**config.mk**
```make
export PLATFORM = ihp-sg13g2
export DESIGN_NAME = ps2_host_tx_flat
export DESIGN_NICKNAME = d
export VERILOG_FILES = /design/src/rtl/ps2_host_tx_pkg.sv /design/src/rtl/ps2_host_tx_if.sv /design/src/rtl/ps2_host_tx_line_sync.sv /design/src/rtl/ps2_host_tx.sv /design/src/flat_wrapper.sv
export SDC_FILE = /design/constraint.sdc
export NUM_CORES = 1
export LEC_CHECK = 0
export ABC_AREA = 0
export ABC_CLOCK_PERIOD_IN_PS = 1450
export BUFFER_PORTS_ARGS = -buffer_cell sg13g2_buf_4
export CAP_MARGIN = 20
export CORE_ASPECT_RATIO = 1.4
export CORE_MARGIN = 24
export CORE_UTILIZATION = 55
export CTS_CLUSTER_SIZE = 8
export DETAILED_ROUTE_END_ITERATION = 10
export PLACE_DENSITY_LB_ADDON = 0.2
export SLEW_MARGIN = 20
export SYNTH_ARGS = -nofsm -noshare
export SYNTH_HDL_FRONTEND = slang
export SYNTH_HIERARCHICAL = 1
export SYNTH_SLANG_ARGS = --single-unit
```
**constraint.sdc**
```tcl
create_clock -name clk -period 1.45 [get_ports clk]
set_input_delay 0.2175 -clock clk [delete_from_list [all_inputs] [get_ports clk]]
set_output_delay 0.2175 -clock clk [all_outputs]
set_load 0.02 [all_outputs]
```
**src/rtl/ps2_host_tx_pkg.sv**
```systemverilog
`default_nettype none
// +----------------------------------------------------------------------+
// | Module      : ps2_host_tx_pkg                                        |
// | Description : Shared PS/2 state encodings, command constants and     |
// |               default timing values for the PS/2 host path.          |
// | Revision    : 1.0                                                    |
// +----------------------------------------------------------------------+
package ps2_host_tx_pkg;

    typedef enum logic [2:0] {
        ST_IDLE      = 3'd0,
        ST_INHIBIT   = 3'd1,
        ST_REQ       = 3'd2,
        ST_DATA      = 3'd3,
        ST_PARITY    = 3'd4,
        ST_STOP      = 3'd5,
        ST_ACK       = 3'd6,
        ST_WAIT_IDLE = 3'd7
    } state_t;

    localparam logic [7:0] c_CMD_SET_LED = 8'hED;
    localparam logic [7:0] c_CMD_RESET   = 8'hFF;
    localparam logic [7:0] c_RSP_ACK     = 8'hFA;
    localparam logic [7:0] c_KEY_ENTER   = 8'h5A;

    localparam int c_DEF_INHIBIT_CYCLES = 5000;
    localparam int c_DEF_TIMEOUT_CYCLES = 1000000;
    localparam int c_DEF_FILTER_LEN     = 4;

    // PS/2 frames carry odd parity over the eight data bits
    function automatic logic odd_parity(input logic [7:0] d);
        return ~^d;
    endfunction

endpackage
`default_nettype wire

```
**src/rtl/ps2_host_tx_if.sv**
```systemverilog
`default_nettype none
// +----------------------------------------------------------------------+
// | Module      : ps2_host_tx_if                                         |
// | Description : Command handshake between a requester and the PS/2     |
// |               host transmitter.                                      |
// | Revision    : 1.0                                                    |
// +----------------------------------------------------------------------+
interface ps2_host_tx_if;
    logic [7:0] tx_data;
    logic       tx_start;
    logic       busy;
    logic       tx_done;
    logic       tx_err;

    modport master (output tx_data, output tx_start,
                    input  busy, input tx_done, input tx_err);
    modport slave  (input  tx_data, input tx_start,
                    output busy, output tx_done, output tx_err);
endinterface
`default_nettype wire

```
**src/rtl/ps2_host_tx_line_sync.sv**
```systemverilog
`default_nettype none
// +----------------------------------------------------------------------+
// | Module      : ps2_host_tx_line_sync                                  |
// | Description : 2-FF synchroniser plus glitch filter on the PS/2 clock |
// |               and data lines, with a falling-edge strobe on clock.   |
// | Revision    : 1.0                                                    |
// +----------------------------------------------------------------------+
module ps2_host_tx_line_sync #(
    parameter int FILTER_LEN = 4
) (
    input  wire logic clk,
    input  wire logic reset,
    input  wire logic clk_in,
    input  wire logic data_in,
    output logic      clk_filt,
    output logic      data_filt,
    output logic      clk_fall
);

    localparam int c_CW = $clog2(FILTER_LEN + 1);
    localparam logic [c_CW-1:0] c_LAST = c_CW'(FILTER_LEN - 1);

    logic [1:0] w_raw;
    logic [1:0] w_filt;
    logic       r_clk_d;

    assign w_raw = {data_in, clk_in};

    for (genvar gi = 0; gi < 2; gi++) begin : g_line
        logic [1:0]      r_sync;
        logic [c_CW-1:0] r_cnt;
        logic            r_level;

        // Lines idle high; a new level is accepted only after FILTER_LEN equal samples
        always_ff @(posedge clk) begin
            if (reset) begin
                r_sync  <= 2'b11;
                r_cnt   <= '0;
                r_level <= 1'b1;
            end else begin
                r_sync <= {r_sync[0], w_raw[gi]};
                if (r_sync[1] == r_level) begin
                    r_cnt <= '0;
                end else if (r_cnt == c_LAST) begin
                    r_level <= r_sync[1];
                    r_cnt   <= '0;
                end else begin
                    r_cnt <= r_cnt + 1'b1;
                end
            end
        end

        assign w_filt[gi] = r_level;
    end

    // Delayed filtered clock for edge detection
    always_ff @(posedge clk) begin
        if (reset) r_clk_d <= 1'b1;
        else       r_clk_d <= w_filt[0];
    end

    assign clk_filt  = w_filt[0];
    assign data_filt = w_filt[1];
    assign clk_fall  = r_clk_d & ~w_filt[0];

endmodule
`default_nettype wire

```
**src/rtl/ps2_host_tx.sv**
```systemverilog
`default_nettype none
// +----------------------------------------------------------------------+
// | Module      : ps2_host_tx                                            |
// | Description : PS/2 host-to-device command transmitter: inhibit,      |
// |               request-to-send, 8 data + parity + stop, ack/timeout.  |
// | Revision    : 1.0                                                    |
// +----------------------------------------------------------------------+
module ps2_host_tx
    import ps2_host_tx_pkg::*;
#(
    parameter int INHIBIT_CYCLES = c_DEF_INHIBIT_CYCLES,
    parameter int TIMEOUT_CYCLES = c_DEF_TIMEOUT_CYCLES,
    parameter int FILTER_LEN     = c_DEF_FILTER_LEN
) (
    input  wire logic     clk,
    input  wire logic     reset,
    ps2_host_tx_if.slave  bus,
    input  wire logic     ps2_clk_in,
    input  wire logic     ps2_data_in,
    output logic          ps2_clk_oe,
    output logic          ps2_data_oe
);

    localparam int c_MAX_CYC = (INHIBIT_CYCLES > TIMEOUT_CYCLES) ? INHIBIT_CYCLES : TIMEOUT_CYCLES;
    localparam int c_CNT_W   = $clog2(c_MAX_CYC) + 1;
    localparam logic [c_CNT_W-1:0] c_INH_START = c_CNT_W'(INHIBIT_CYCLES - 2);
    localparam logic [c_CNT_W-1:0] c_INH_LAST  = c_CNT_W'(INHIBIT_CYCLES - 1);
    localparam logic [c_CNT_W-1:0] c_TMO_LAST  = c_CNT_W'(TIMEOUT_CYCLES - 1);

    logic w_clk_f;
    logic w_data_f;
    logic w_fall;

    state_t               r_state;
    logic [c_CNT_W-1:0]   r_cnt;
    logic [3:0]           r_bit;
    logic [7:0]           r_shift;
    logic                 r_par;
    logic                 r_clk_oe;
    logic                 r_data_oe;
    logic                 r_busy;
    logic                 r_done;
    logic                 r_err;

    ps2_host_tx_line_sync #(
        .FILTER_LEN (FILTER_LEN)
    ) u_line_sync (
        .clk       (clk),
        .reset     (reset),
        .clk_in    (ps2_clk_in),
        .data_in   (ps2_data_in),
        .clk_filt  (w_clk_f),
        .data_filt (w_data_f),
        .clk_fall  (w_fall)
    );

    // Transfer sequencer; one counter serves both the inhibit interval and the timeout
    always_ff @(posedge clk) begin
        if (reset) begin
            r_state   <= ST_IDLE;
            r_cnt     <= '0;
            r_bit     <= '0;
            r_shift   <= '0;
            r_par     <= 1'b0;
            r_clk_oe  <= 1'b0;
            r_data_oe <= 1'b0;
            r_busy    <= 1'b0;
            r_done    <= 1'b0;
            r_err     <= 1'b0;
        end else begin
            r_done <= 1'b0;
            r_err  <= 1'b0;
            case (r_state)
                ST_IDLE: begin
                    if (bus.tx_start) begin
                        r_shift  <= bus.tx_data;
                        r_par    <= odd_parity(bus.tx_data);
                        r_busy   <= 1'b1;
                        r_clk_oe <= 1'b1;
                        r_cnt    <= '0;
                        r_state  <= ST_INHIBIT;
                    end
                end
                ST_INHIBIT: begin
                    r_cnt <= r_cnt + 1'b1;
                    // Start bit goes low while the clock is still held, then clock is freed
                    if (r_cnt == c_INH_START) r_data_oe <= 1'b1;
                    if (r_cnt == c_INH_LAST) begin
                        r_clk_oe  <= 1'b0;
                        r_data_oe <= 1'b1;
                        r_cnt     <= '0;
                        r_bit     <= '0;
                        r_state   <= ST_REQ;
                    end
                end
                default: begin
                    r_cnt <= r_cnt + 1'b1;
                    if (r_cnt == c_TMO_LAST) begin
                        // Timeout has priority over any clock fall in the same cycle
                        r_clk_oe  <= 1'b0;
                        r_data_oe <= 1'b0;
                        r_busy    <= 1'b0;
                        r_err     <= 1'b1;
                        r_state   <= ST_IDLE;
                    end else begin
                        case (r_state)
                            ST_REQ: begin
                                if (w_fall) begin
                                    r_data_oe <= ~r_shift[0];
                                    r_shift   <= {1'b0, r_shift[7:1]};
                                    r_bit     <= 4'd1;
                                    r_state   <= ST_DATA;
                                end
                            end
                            ST_DATA: begin
                                if (w_fall) begin
                                    r_bit <= r_bit + 1'b1;
                                    if (r_bit == 4'd8) begin
                                        r_data_oe <= ~r_par;
                                        r_state   <= ST_PARITY;
                                    end else begin
                                        r_data_oe <= ~r_shift[0];
                                        r_shift   <= {1'b0, r_shift[7:1]};
                                    end
                                end
                            end
                            ST_PARITY: begin
                                if (w_fall) begin
                                    r_data_oe <= 1'b0;
                                    r_bit     <= r_bit + 1'b1;
                                    r_state   <= ST_STOP;
                                end
                            end
                            ST_STOP: begin
                                r_state <= ST_ACK;
                            end
                            ST_ACK: begin
                                if (w_fall) begin
                                    if (!w_data_f) begin
                                        r_state <= ST_WAIT_IDLE;
                                    end else begin
                                        r_busy  <= 1'b0;
                                        r_err   <= 1'b1;
                                        r_state <= ST_IDLE;
                                    end
                                end
                            end
                            default: begin
                                if (w_clk_f && w_data_f) begin
                                    r_busy  <= 1'b0;
                                    r_done  <= 1'b1;
                                    r_state <= ST_IDLE;
                                end
                            end
                        endcase
                    end
                end
            endcase
        end
    end

    assign ps2_clk_oe  = r_clk_oe;
    assign ps2_data_oe = r_data_oe;
    assign bus.busy    = r_busy;
    assign bus.tx_done = r_done;
    assign bus.tx_err  = r_err;

endmodule
`default_nettype wire

```
**src/flat_wrapper.sv**
```systemverilog
// flat-port wrapper written by rule: the top's interface ports become plain ports
module ps2_host_tx_flat import ps2_host_tx_pkg::*;
#(
    parameter int INHIBIT_CYCLES = c_DEF_INHIBIT_CYCLES,
    parameter int TIMEOUT_CYCLES = c_DEF_TIMEOUT_CYCLES,
    parameter int FILTER_LEN     = c_DEF_FILTER_LEN
)
  (clk, reset, ps2_clk_in, ps2_data_in, ps2_clk_oe, ps2_data_oe, bus_tx_data, bus_tx_start, bus_busy, bus_tx_done, bus_tx_err);
  ps2_host_tx_if bus_i ();
  input  wire logic clk;
  input  wire logic reset;
  input  wire logic ps2_clk_in;
  input  wire logic ps2_data_in;
  output logic ps2_clk_oe;
  output logic ps2_data_oe;
  input wire logic [$bits(bus_i.tx_data)-1:0] bus_tx_data;
  input wire logic [$bits(bus_i.tx_start)-1:0] bus_tx_start;
  output wire logic [$bits(bus_i.busy)-1:0] bus_busy;
  output wire logic [$bits(bus_i.tx_done)-1:0] bus_tx_done;
  output wire logic [$bits(bus_i.tx_err)-1:0] bus_tx_err;
  assign bus_i.tx_data = bus_tx_data;
  assign bus_i.tx_start = bus_tx_start;
  assign bus_busy = bus_i.busy;
  assign bus_tx_done = bus_i.tx_done;
  assign bus_tx_err = bus_i.tx_err;
  ps2_host_tx #(.INHIBIT_CYCLES(INHIBIT_CYCLES), .TIMEOUT_CYCLES(TIMEOUT_CYCLES), .FILTER_LEN(FILTER_LEN)) u_core (.clk(clk), .reset(reset), .bus(bus_i), .ps2_clk_in(ps2_clk_in), .ps2_data_in(ps2_data_in), .ps2_clk_oe(ps2_clk_oe), .ps2_data_oe(ps2_data_oe));
endmodule
```
Word-level counts from Yosys, hierarchy flattened

Cells that the tools add are included.

Register bits after elaboration: 55
Bits in latches: 0
RAM bits: 0
Bits in read-only memories: 0
Input bits: 13
Output and inout bits: 5
Logic and storage cells: 140
Memories: 0

$add $sub $neg: 4
$mul: 0
Divide/modulo/power cells: 0
$lt $le $gt $ge: 0
Eq/ne operators: 35
Shift-type cells: 0
Mux-type cells: 52
Bitwise logic cells: 8
Reductions and logical operators: 24

Operators by type and width:

| kind                                                  | number |
|---|---|
| == test 21 x 13 -> 1 bit, second input constant       | 2 |
| two-way mux 21 bit                                    | 2 |
| case mux 21 bit (2 select lines)                      | 1 |
| two-way mux 8 bit                                     | 5 |
| case mux 8 bit (2 select lines)                       | 2 |
| two-way mux 3 bit                                     | 10 |
| adder 21 x 1 -> 21 bit, second input constant         | 1 |
| == test 21 x 20 -> 1 bit, second input constant       | 1 |
| two-way mux 1 bit                                     | 19 |
| AND reduction 6 bit                                   | 3 |
| two-way mux 4 bit                                     | 4 |
| inequality test 4 x 2 -> 1 bit, second input constant | 4 |
| case mux 4 bit (2 select lines)                       | 2 |
| inequality test 5 x 2 -> 1 bit, second input constant | 3 |
| case mux 3 bit (5 select lines)                       | 1 |
| == test 3 x 2 -> 1 bit, second input constant         | 4 |
| == test 3 bit, second input constant                  | 3 |
| inequality test 3 x 1 -> 1 bit, second input constant | 3 |
| inequality test 3 bit, second input constant          | 3 |
| nonzero test 3 bit                                    | 3 |
| nonzero test 9 bit                                    | 1 |
| OR reduction 3 bit                                    | 3 |
| OR reduction 9 bit                                    | 1 |
| case mux 1 bit (2 select lines)                       | 4 |
| other kinds (26)                                      | 38 |

Logic depth before layout (Yosys ltp)

Gate-level depths: netlist of the first run.

Word-level depth: 6
Mapped depth: 8

Cells and area by module

Netlist of the first run, hierarchy kept.

Modules (own cells, without submodules):

| module                | instances | cells each | area each (um^2) | seq. area each (um^2) |
|---|---|---|---|---|
| ps2_host_tx           | 1         | 319        | 4760.8           | 2057.5 |
| ps2_host_tx_line_sync | 1         | 42         | 968.9            | 636.9 |

Least setup slack after synthesis of the first run

No wires, ideal clock.

Path kind: register to register
Start point: reg u_core.r_cnt[1]
End point: reg u_core.r_cnt[19]
Arrival: 1.240 ns
Data required time: 1.312 ns
Slack: 0.072 ns
Cell stages (with the launch flop): 7
Buffers on the path: 0
Clock period less this slack: 1.378 ns
Cell sequence: dfrbpq_1 -> and4_1 -> nand4_1 -> nor4_2 -> nand4_1 -> or2_1 -> a221oi_1

Word-level cells in the longest chain between the ends: 3
Elaborated cells between the ends (all ways): 4

Ends and longest elaborated chain:

| item                                                                      | RTL line                                                | source |
|---|---|---|
| start, declared                                                           | ps2_host_tx.sv:35                                       | `logic [c_CNT_W-1:0] r_cnt;` |
| start signal, assigned                                                    | ps2_host_tx.sv:85                                       | `r_cnt <= r_cnt + 1'b1;` |
| start signal, assigned                                                    | ps2_host_tx.sv:97                                       | `r_cnt <= r_cnt + 1'b1;` |
| adder 21 x 1 -> 21 bit / == test 21 x 13 -> 1 bit (equally long branches) | ps2_host_tx.sv:85, ps2_host_tx.sv:97, ps2_host_tx.sv:88 |  |
| two-way mux 21 bit                                                        | ps2_host_tx.sv:88                                       | `if (r_cnt == c_INH_LAST) begin` |
| case mux 21 bit (2 select lines) *                                        | ps2_host_tx.sv:73                                       | `case (r_state)` |

Mark *: on every way between the ends. The rest lies on a longest branch, timed or not.
A chain may end at the register's enable or synchronous reset.

Worst setup path after layout of the first run

Start point: reg u_core.r_cnt[2]
End point: reg u_core.r_cnt[20]

The elaborated chain is that of the path after synthesis.

==> results_dict.tcl, run 1 <==
set metrics [dict create \
    grt-ovfl-total 0 \
    cts_tree "built" \
    vdd_drop_max_v 0.00335 \
    yosys_warnings 5 \
    syn_to_final_growth_pct 20.8 \
    final_max_slew_viol_count 0 \
    cap_violations 0 \
    clock_skew_ns 0.00969 \
    cellPowerDensity_mw_per_mm2 546 \
    ioPinCount 18 \
    fin_util 0.688 \
    final_nets 501 \
    grt_pass1_wl_um 17000 \
    drc 0 \
    drv_fanout 0 \
    start_util 0.569 \
    die_x_um 134 \
    clkLatencyLatePin_ns 0.24 \
    ys.flop_type "dfrbpq_1" \
    grt_pass1_vias 2714 \
    worst_pin_slew_ns 0.222 \
    required_ns 1.55 \
    clockBufferDepth 2 \
    crit_buf_inv 1 \
    cts_root_buf "buf_4" \
    p_leak_nw 224 \
    vias 2866 \
    antenna_cells 0 \
    dr.pass1.iters 4 \
    die_y_um 169 \
    syn_inst 361 \
    fp.coreArea_mm2 0.0101 \
    wl_metal2_um 6260 \
    htreeDepth 3 \
    whs_ns 0.135 \
    timing.fmax_mhz 720 \
    yosysUniqueCellTypes 33 \
    synth.area.top_cells "dfrbpq_1 (47%), nor2_1 (5.4%), a21oi_1 (4.7%)" \
    synth_seq_cells 55 \
    netlist_area_mm2 0.00573 \
    crit_slowest_cell "dfrbpq_2" \
    synth_commonest_cells "dfrbpq_1 (55), nor2_1 (43), a21oi_1 (30)" \
    slew_headroom 0.911 \
    final-setup-viol-count 0 \
    yosysMostFrequentCell "dfrbpq_1" \
    outcome "completed" \
    cts_inserted_buffers 9 \
    holdCritPathClass "input pin to flop" \
    gp_congestion 0.462 \
    p_total_mw 3.78 \
    fillers 518 \
    wl_metal3_um 3650 \
    fin_crit_sh 0.958 \
    fin_crit_ns 1.39 \
    grt_usage 0.0662 \
    multi_input_area_mm2 0.00288 \
    syn_area_per_cell_um2 15.9 \
    drt_wl_total_um 10600 \
    nWellTaps 0 \
    hold_viol 0 \
    wire_per_inst_um 21.7 \
    wl_metal4_um 624 \
    grt_max_degree 9 \
    synthDominantCellAreaShare 0.470 \
    critPathArrivalTime_ns 1.49 \
    seqCellArea_mm2 0.00271 \
    max_stage_delay_ns 0.21 \
    finalSetupTns_ns 0 \
    worstPathCellList "and4_1 -> nand4_1 -> nor4_2 -> buf_2 -> nand3_1 -> or2_1 -> a21oi_1" \
    synth_top_area_cell "dfrbpq_1" \
    critPathTopFamily "simple AND/OR/NAND/NOR gates" \
    drive_gt1_frac 0.129 \
    row_count 31 \
    antenna_found_initial 0 \
    ys_seq_area_frac 0.470 \
    worstSetupPathType "flop to flop" \
    clk_pin_slew_ns 0.05 \
    hpwl_um 7890 \
    cp_max_fo 5 \
    cp-start-kind "flop" \
    rsz0062_at_grt "true" \
    end_kind "flop" \
    drt_iter0_drc 303 \
    ant_nets 0 \
    port_buffers 17 \
    die_area_mm2 0.0227 \
    clock_sinks 55 \
    viasPerCell 5.89 \
]
-- stage by stage --
step                worst slack [ns]  cell area [um2]  std cells
floorplan                     0.0720             6110        414
global placement             -0.0566             6580        459
detailed placement           -0.0592             6580        459
CTS                           0.0100             6750        471
global route                 -0.0285             6920        487
finish                        0.0616             6920        487
-- cells by family (layout without fill, tap and decap cells) --
kind of cell	after synthesis	count (layout)	synth area share
buffers and inverters	28	101	0.0329
XOR/XNOR	16	16	0.0405
other	2	55	0.00253
AO/OA/AOI/OAI	68	68	0.113
AND/OR/NAND/NOR	177	177	0.293
multiplexers	15	15	0.0475
flip-flops	55	55	0.470
-- sequential cells by signal (all words and copies together), names as in the netlist --
name,flops
u_core/bus.tx_err,1
u_core/bus.busy,1
u_core/bus.tx_done,1
u_core/r_state,3
u_core/u_line_sync/g_line.r_sync,4
u_core/u_line_sync/data_filt,1
u_core/u_line_sync/r_clk_d,1
u_core/ps2_clk_oe,1
u_core/r_bit,4
u_core/ps2_data_oe,1
u_core/r_cnt,21
u_core/u_line_sync/g_line.r_cnt,6
u_core/u_line_sync/clk_filt,1
u_core/r_par,1
u_core/r_shift,8
-- report_power, final --
part           switching [mW]  internal [mW]
registers              0.0730           2.20
logic                   0.546          0.411
clock network           0.326          0.231
total                   0.945           2.84
-- final cells by class --
type | instances | share of cell area
clock buffer | 9 | 0.0189
clock inverter | 1 | 0.000786
inverter | 13 | 0.0102
multi-input combinational | 276 | 0.417
sequential | 55 | 0.392
tie | 55 | 0.0577
timing repair buffer | 78 | 0.104
-- path summary, 6_finish.rpt --
path	cells past startpoint	end	start	slack [ns]
min reg2reg	2	u_core/u_line_sync/g_line[1].r_cnt[2]	u_core/u_line_sync/g_line[1].r_cnt[2]	0.29
min	2	u_core/u_line_sync/g_line[1].r_cnt[2]	reset	0.13
max	7	u_core/r_cnt[20]	u_core/r_cnt[2]	0.06
max reg2reg	7	u_core/r_cnt[20]	u_core/r_cnt[2]	0.06
-- timing repair --
| action | 4_1_cts | 5_1_grt |
|---|---|---|
| gates cloned | 0 | 0 |
| setup endpoints to repair | 12 | 20 |
| pin swaps | 3 | 14 |
| gates resized for setup | 4 | 17 |
| setup buffers | 2 | 16 |
| hold buffers | 0 | 0 |
-- routing by layer --
metal | track usage | share of wire | vias to the layer above
Metal5 | 0 | 0.0023 | -
Metal4 | 0.000608 | 0.059 | 3
Metal3 | 0.0841 | 0.35 | 97
Metal2 | 0.192 | 0.59 | 1264
Metal1 | - | - | 1502
-- cell usage in the layout (no fill, tap or decap), types with 7 or more instances in the layout --
master,synthesis,final
a21oi_1,30,25
and2_1,7,7
buf_1,13,51
buf_2,1,9
buf_4,1,26
dfrbpq_1,55,46
dfrbpq_2,0,9
inv_1,13,14
mux2_1,15,15
nand2_1,24,23
nand3_1,10,10
nand4_1,7,7
nor2_1,43,41
nor2b_1,19,19
nor3_1,15,15
o21ai_1,28,28
or2_1,14,14
tiehi,2,55
xnor2_1,12,12
Power figures use the tool's default switching activity.
==> run 2: changes to the inputs <==
--- a/config.mk
+++ b/config.mk
@@ -15,6 +15,7 @@
 export CTS_CLUSTER_SIZE = 8
 export DETAILED_ROUTE_END_ITERATION = 10
 export PLACE_DENSITY_LB_ADDON = 0.2
+export RECOVER_POWER = 25
 export SLEW_MARGIN = 20
 export SYNTH_ARGS = -nofsm -noshare
 export SYNTH_HDL_FRONTEND = slang
==> results_dict.tcl, run 2 (synthesis results as in run 1) <==
set metrics [dict create \
    clock_sinks 55 \
    mostFrequentLayoutCells "tiehi (55), buf_1 (52), dfrbpq_1 (46), nor2_1 (41), o21ai_1 (28)" \
    grt_pass1_wl_um 17000 \
    fin_crit_sh 0.958 \
    cp_max_fo 5 \
    cap_violations 0 \
    wl_metal4_um 627 \
    clockBufferDepth 2 \
    antenna_found_initial 0 \
    cellPowerDensity_mw_per_mm2 547 \
    top_layer_used "Metal4" \
    end_kind "flop" \
    fin_crit_ns 1.39 \
    cts_inserted_buffers 9 \
    seqCellArea_mm2 0.00271 \
    viasPerCell 5.88 \
    worst_pin_slew_ns 0.222 \
    start_util 0.569 \
    drv_fanout 0 \
    preCtsSetupSlack_ns -0.0592 \
    top_register "u_core/r_cnt" \
    rsz0062_at_grt "true" \
    drc 0 \
    die_y_um 169 \
    dp.cells 459 \
    htreeDepth 3 \
    ioPinCount 18 \
    antenna_cells 0 \
    critPathArrivalTime_ns 1.49 \
    largest_reg_flops 21 \
    nWellTaps 0 \
    p_leak_nw 224 \
    fp.coreArea_mm2 0.0101 \
    wire_per_inst_um 21.7 \
    timing.fmax_mhz 720 \
    mostFrequentLayoutCell "tiehi" \
    p_sw_frac 0.250 \
    multi_input_area_mm2 0.00288 \
    hpwl_um 7890 \
    grt_pass1_vias 2714 \
    required_ns 1.55 \
    clkLatencyLatePin_ns 0.24 \
    outcome "completed" \
    wl_metal3_um 3670 \
    ant_nets 0 \
    wl_metal2_um 6260 \
    clk_pin_slew_ns 0.05 \
    final_max_slew_viol_count 0 \
    layoutNonFillerInstCount 487 \
    final_nets 501 \
    p_comb_frac 0.253 \
    setup_ws_ns 0.0612 \
    grt-ovfl-total 0 \
    port_buffers 17 \
    hold_viol 0 \
    worstSetupPathType "flop to flop" \
    clock_skew_ns 0.00956 \
    vdd_drop_max_v 0.00335 \
    slew_headroom 0.911 \
    cp-start-kind "flop" \
    syn_to_final_growth_pct 20.8 \
    row_count 31 \
    gp_congestion 0.462 \
    holdCritPathClass "input pin to flop" \
    clockPowerShare 0.147 \
    drive_gt1_frac 0.127 \
    grt_max_degree 9 \
    intPower_mw 2.84 \
    cts_tree "built" \
    p_sw_uw 945 \
    drt_wl_total_um 10600 \
    drt_iter0_drc 303 \
    die_x_um 134 \
    dr.pass1.iters 4 \
    grt_usage 0.0662 \
    seq_power_share 0.600 \
    hold_buffers 0 \
    final-setup-viol-count 0 \
    vias 2862 \
    fillers 518 \
    top_regs "u_core/r_cnt (21), u_core/r_shift (8), u_core/u_line_sync/g_line.r_cnt (6)" \
    cts_root_buf "buf_4" \
    die_area_mm2 0.0227 \
]
[run 2: area by class of cell]
class	count	area share
multi-input combinational	276	0.417
sequential	55	0.392
timing repair buffer	78	0.104
tie	55	0.0577
clock buffer	9	0.0189
inverter	13	0.0102
clock inverter	1	0.000787
[run 2: final timing paths]
kind                                              start                               endpoint  slack (ns)  depth (start not counted)
setup / recovery                        u_core/r_cnt[2]                       u_core/r_cnt[20]        0.06                          7
hold / removal                                    reset  u_core/u_line_sync/g_line[1].r_cnt[2]        0.13                          2
setup reg to reg                        u_core/r_cnt[2]                       u_core/r_cnt[20]        0.06                          7
hold reg to reg   u_core/u_line_sync/g_line[1].r_cnt[2]  u_core/u_line_sync/g_line[1].r_cnt[2]        0.29                          2
[run 2: critical path: stages (launching register included)]
cell and delay [ns]:
dfrbpq_2 0.21, and4_1 0.18, nand4_1 0.17, nor4_2 0.20, buf_2 0.14, nand3_1 0.12
or2_1 0.13, a21oi_1 0.09
[run 2: routing by layer]
| layer | GRT usage | up-vias |
|---|---|---|
| Metal4 | 0.000608 | 0 |
| Metal2 | 0.192 | 1261 |
| Metal5 | 0 | - |
| Metal1 | - | 1502 |
| Metal3 | 0.0841 | 99 |
[run 2: power groups by stage]
stage	clock, mW	combinational, mW	sequential, mW
detailed placement	0	0.902	2.29
global placement	0	0.894	2.29
finish	0.557	0.956	2.27
floorplan	0	0.662	2.27
global route	0.630	1.06	2.28
CTS	0.582	0.919	2.26
[run 2: stage by stage]
step	power (mW)	cell area, um2	setup TNS [ns]	hold WS (ns)	utilization
global placement	3.18	6580	-0.255	0.271	0.654
finish	3.78	6920	0	0.135	0.687
detailed placement	3.20	6580	-0.233	0.273	0.654
CTS	3.76	6750	0	0.119	0.670
floorplan	2.94	6110	0	0.263	-
global route	3.97	6920	-0.113	0.106	0.687
[run 2: repair_timing]
action | CTS | global route
gates resized for setup | 4 | 17
setup buffers | 2 | 16
setup endpoints to repair | 12 | 20
pin swaps | 3 | 14
==> run 3: changes to the inputs <==
--- a/config.mk
+++ b/config.mk
@@ -19,5 +19,4 @@
 export SLEW_MARGIN = 20
 export SYNTH_ARGS = -nofsm -noshare
 export SYNTH_HDL_FRONTEND = slang
-export SYNTH_HIERARCHICAL = 1
 export SYNTH_SLANG_ARGS = --single-unit
==> results_dict.tcl, run 3 <==
set metrics [dict create \
    antenna_cells 0 \
    grt_max_degree 9 \
    p_total_mw 3.87 \
    final-setup-viol-count 0 \
    wire_per_inst_um 20.8 \
    ioPinCount 18 \
    whs_path_depth 2 \
    synth.area.top_cells "dfrbpq_1 (47%), mux2_1 (4.4%), nor2_1 (4.3%)" \
    clock_sinks 55 \
    max_stage_delay_ns 0.25 \
    htreeDepth 3 \
    syn_inst 351 \
    worstSetupPathType "flop to flop" \
    timing.fmax_mhz 726 \
    synth_top_area_cell "dfrbpq_1" \
    end_kind "flop" \
    critPathArrivalTime_ns 1.50 \
    clockBufferDepth 2 \
    die_x_um 134 \
    rsz0062_at_grt "true" \
    synth_seq_cells 55 \
    gp_congestion 0.479 \
    syn_to_final_growth_pct 17.7 \
    preCtsSetupSlack_ns 0.0450 \
    cts_root_buf "buf_4" \
    synth_commonest_cells "dfrbpq_1 (55), nor2_1 (34), nand2_1 (32)" \
    critPathTopFamily "simple AND/OR/NAND/NOR gates" \
    mostFrequentLayoutCells "tiehi (55), dfrbpq_1 (54), buf_1 (36), nor2_1 (34), nand2_1 (31)" \
    grt-ovfl-total 0 \
    grt_usage 0.0610 \
    outcome "completed" \
    drt_wl_total_um 9570 \
    cts_inserted_buffers 9 \
    largest_reg_flops 21 \
    required_ns 1.57 \
    post_dp_cell_area_mm2 0.00652 \
    yosysMostFrequentCell "dfrbpq_1" \
    slew_headroom 0.914 \
    cellPowerDensity_mw_per_mm2 573 \
    final_nets 474 \
    fin_crit_sh 0.950 \
    reg2reg_to "u_core.r_state[0]" \
    cap_violations 0 \
    drv_fanout 0 \
    fillers 521 \
    layoutNonFillerInstCount 460 \
    r2r_cells 6 \
    hold_end "u_core.u_line_sync.g_line[0].r_sync[0]" \
    dp.cells 444 \
    row_count 31 \
    worst_pin_slew_ns 0.215 \
    antenna_found_initial 0 \
    worst-r2r-setup-slack_ns 0.07 \
    cts_tree "built" \
    grt_pass1_vias 2610 \
    drive_gt1_frac 0.115 \
    ant_nets 0 \
    ys_seq_area_frac 0.470 \
    hp-start "ps2_clk_in" \
    worstPathCellList "nor4_1 -> nand3_1 -> or4_1 -> a22oi_1 -> nand4_1 -> a21oi_1" \
    holdCritPathClass "input pin to flop" \
    clk_pin_slew_ns 0.05 \
    netlist_area_mm2 0.00574 \
    top_regs "u_core.r_cnt (21), u_core.r_shift (8), u_core.u_line_sync.g_line.r_cnt (6)" \
    drt_iter0_drc 125 \
    clkLatencyLatePin_ns 0.24 \
    clock_skew_ns 0.00669 \
    crit_slowest_cell "or4_1" \
    cp_max_fo 6 \
    viasPerCell 5.81 \
    crit_buf_inv 0 \
    hold_viol 0 \
    ys.flop_type "dfrbpq_1" \
    nWellTaps 0 \
    die_area_mm2 0.0227 \
    hpwl_um 7350 \
    dr.pass1.iters 4 \
    yosys_warnings 1 \
    final_max_slew_viol_count 0 \
    p_leak_nw 234 \
    port_buffers 17 \
    whs_ns 0.153 \
    r2r_start "u_core.r_cnt[17]" \
    vias 2671 \
    cp-start-kind "flop" \
    top_register "u_core.r_cnt" \
    start_util 0.570 \
    mostFrequentLayoutCell "tiehi" \
    die_y_um 169 \
    finalSetupTns_ns 0 \
    fin_util 0.671 \
    grt_pass1_wl_um 15800 \
    setup_ws_ns 0.0720 \
    fin_crit_ns 1.38 \
    syn_area_per_cell_um2 16.3 \
    design_area_mm2 0.00676 \
    yosysUniqueCellTypes 36 \
    fp.coreArea_mm2 0.0101 \
    vdd_drop_max_v 0.00425 \
    synthDominantCellAreaShare 0.470 \
    drc 0 \
]
run 3: metal layers:
layer | wire length (um) | global-route usage
Metal2 | 5560 | 0.170
Metal5 | 0 | 0
Metal3 | 3590 | 0.0832
Metal4 | 418 | 0
run 3: layout make-up:
cell class | count | area (um2) | share of cell area
Multi-Input combinational cell | 271 | 2840 | 0.421
Sequential cell | 55 | 2700 | 0.399
Timing Repair Buffer | 63 | 648 | 0.0959
Tie cell | 55 | 399 | 0.0591
Clock buffer | 9 | 131 | 0.0193
Inverter | 6 | 34.5 | 0.00510
Clock inverter | 1 | 5.44 | 0.000806
run 3: how the worst max path moves through the flow:
| stage | start | endpoint | slack (ns) | cells after the start |
|---|---|---|---|---|
| global placement | u_core.r_state[1] | u_core.r_bit[2] | 0.08 | 7 |
| detailed placement | u_core.r_cnt[11] | u_core.r_state[0] | 0.04 | 6 |
| floorplan | u_core.r_cnt[17] | u_core.r_shift[0] | 0.05 | 6 |
| global route | u_core.r_cnt[3] | u_core.r_cnt[20] | -0.02 | 7 |
| finish | u_core.r_cnt[17] | u_core.r_state[0] | 0.07 | 6 |
| CTS | u_core.r_cnt[17] | u_core.r_shift[3] | 0.02 | 6 |
run 3: worst reg2reg max path, stage by stage (launching register included):
cell	delay (ns)
dfrbpq_1	0.23
nor4_1	0.20
nand3_1	0.17
or4_1	0.25
a22oi_1	0.19
nand4_1	0.15
a21oi_1	0.08
run 3: report_power, final:
part	internal (mW)	total (mW)	switching, mW
clock network	0.231	0.545	0.314
registers	2.18	2.24	0.0583
logic	0.561	1.09	0.526
run 3: logic make-up (layout without fill, tap and decap cells):
group | count (synthesis) | count (layout) | synth area share
AO/OA/AOI/OAI | 42 | 42 | 0.0736
XOR/XNOR | 22 | 22 | 0.0557
buffers and inverters | 24 | 79 | 0.0383
flip-flops | 55 | 55 | 0.470
multiplexers | 21 | 21 | 0.0686
other | 1 | 55 | 0.00127
AND/OR/NAND/NOR | 186 | 186 | 0.293
run 3: repair_timing:
action	4_1_cts	5_1_grt
hold endpoints to repair	0	0
setup buffers	0	6
hold buffers	0	0
gates resized for setup	0	7
endpoints found under the setup margin	0	19
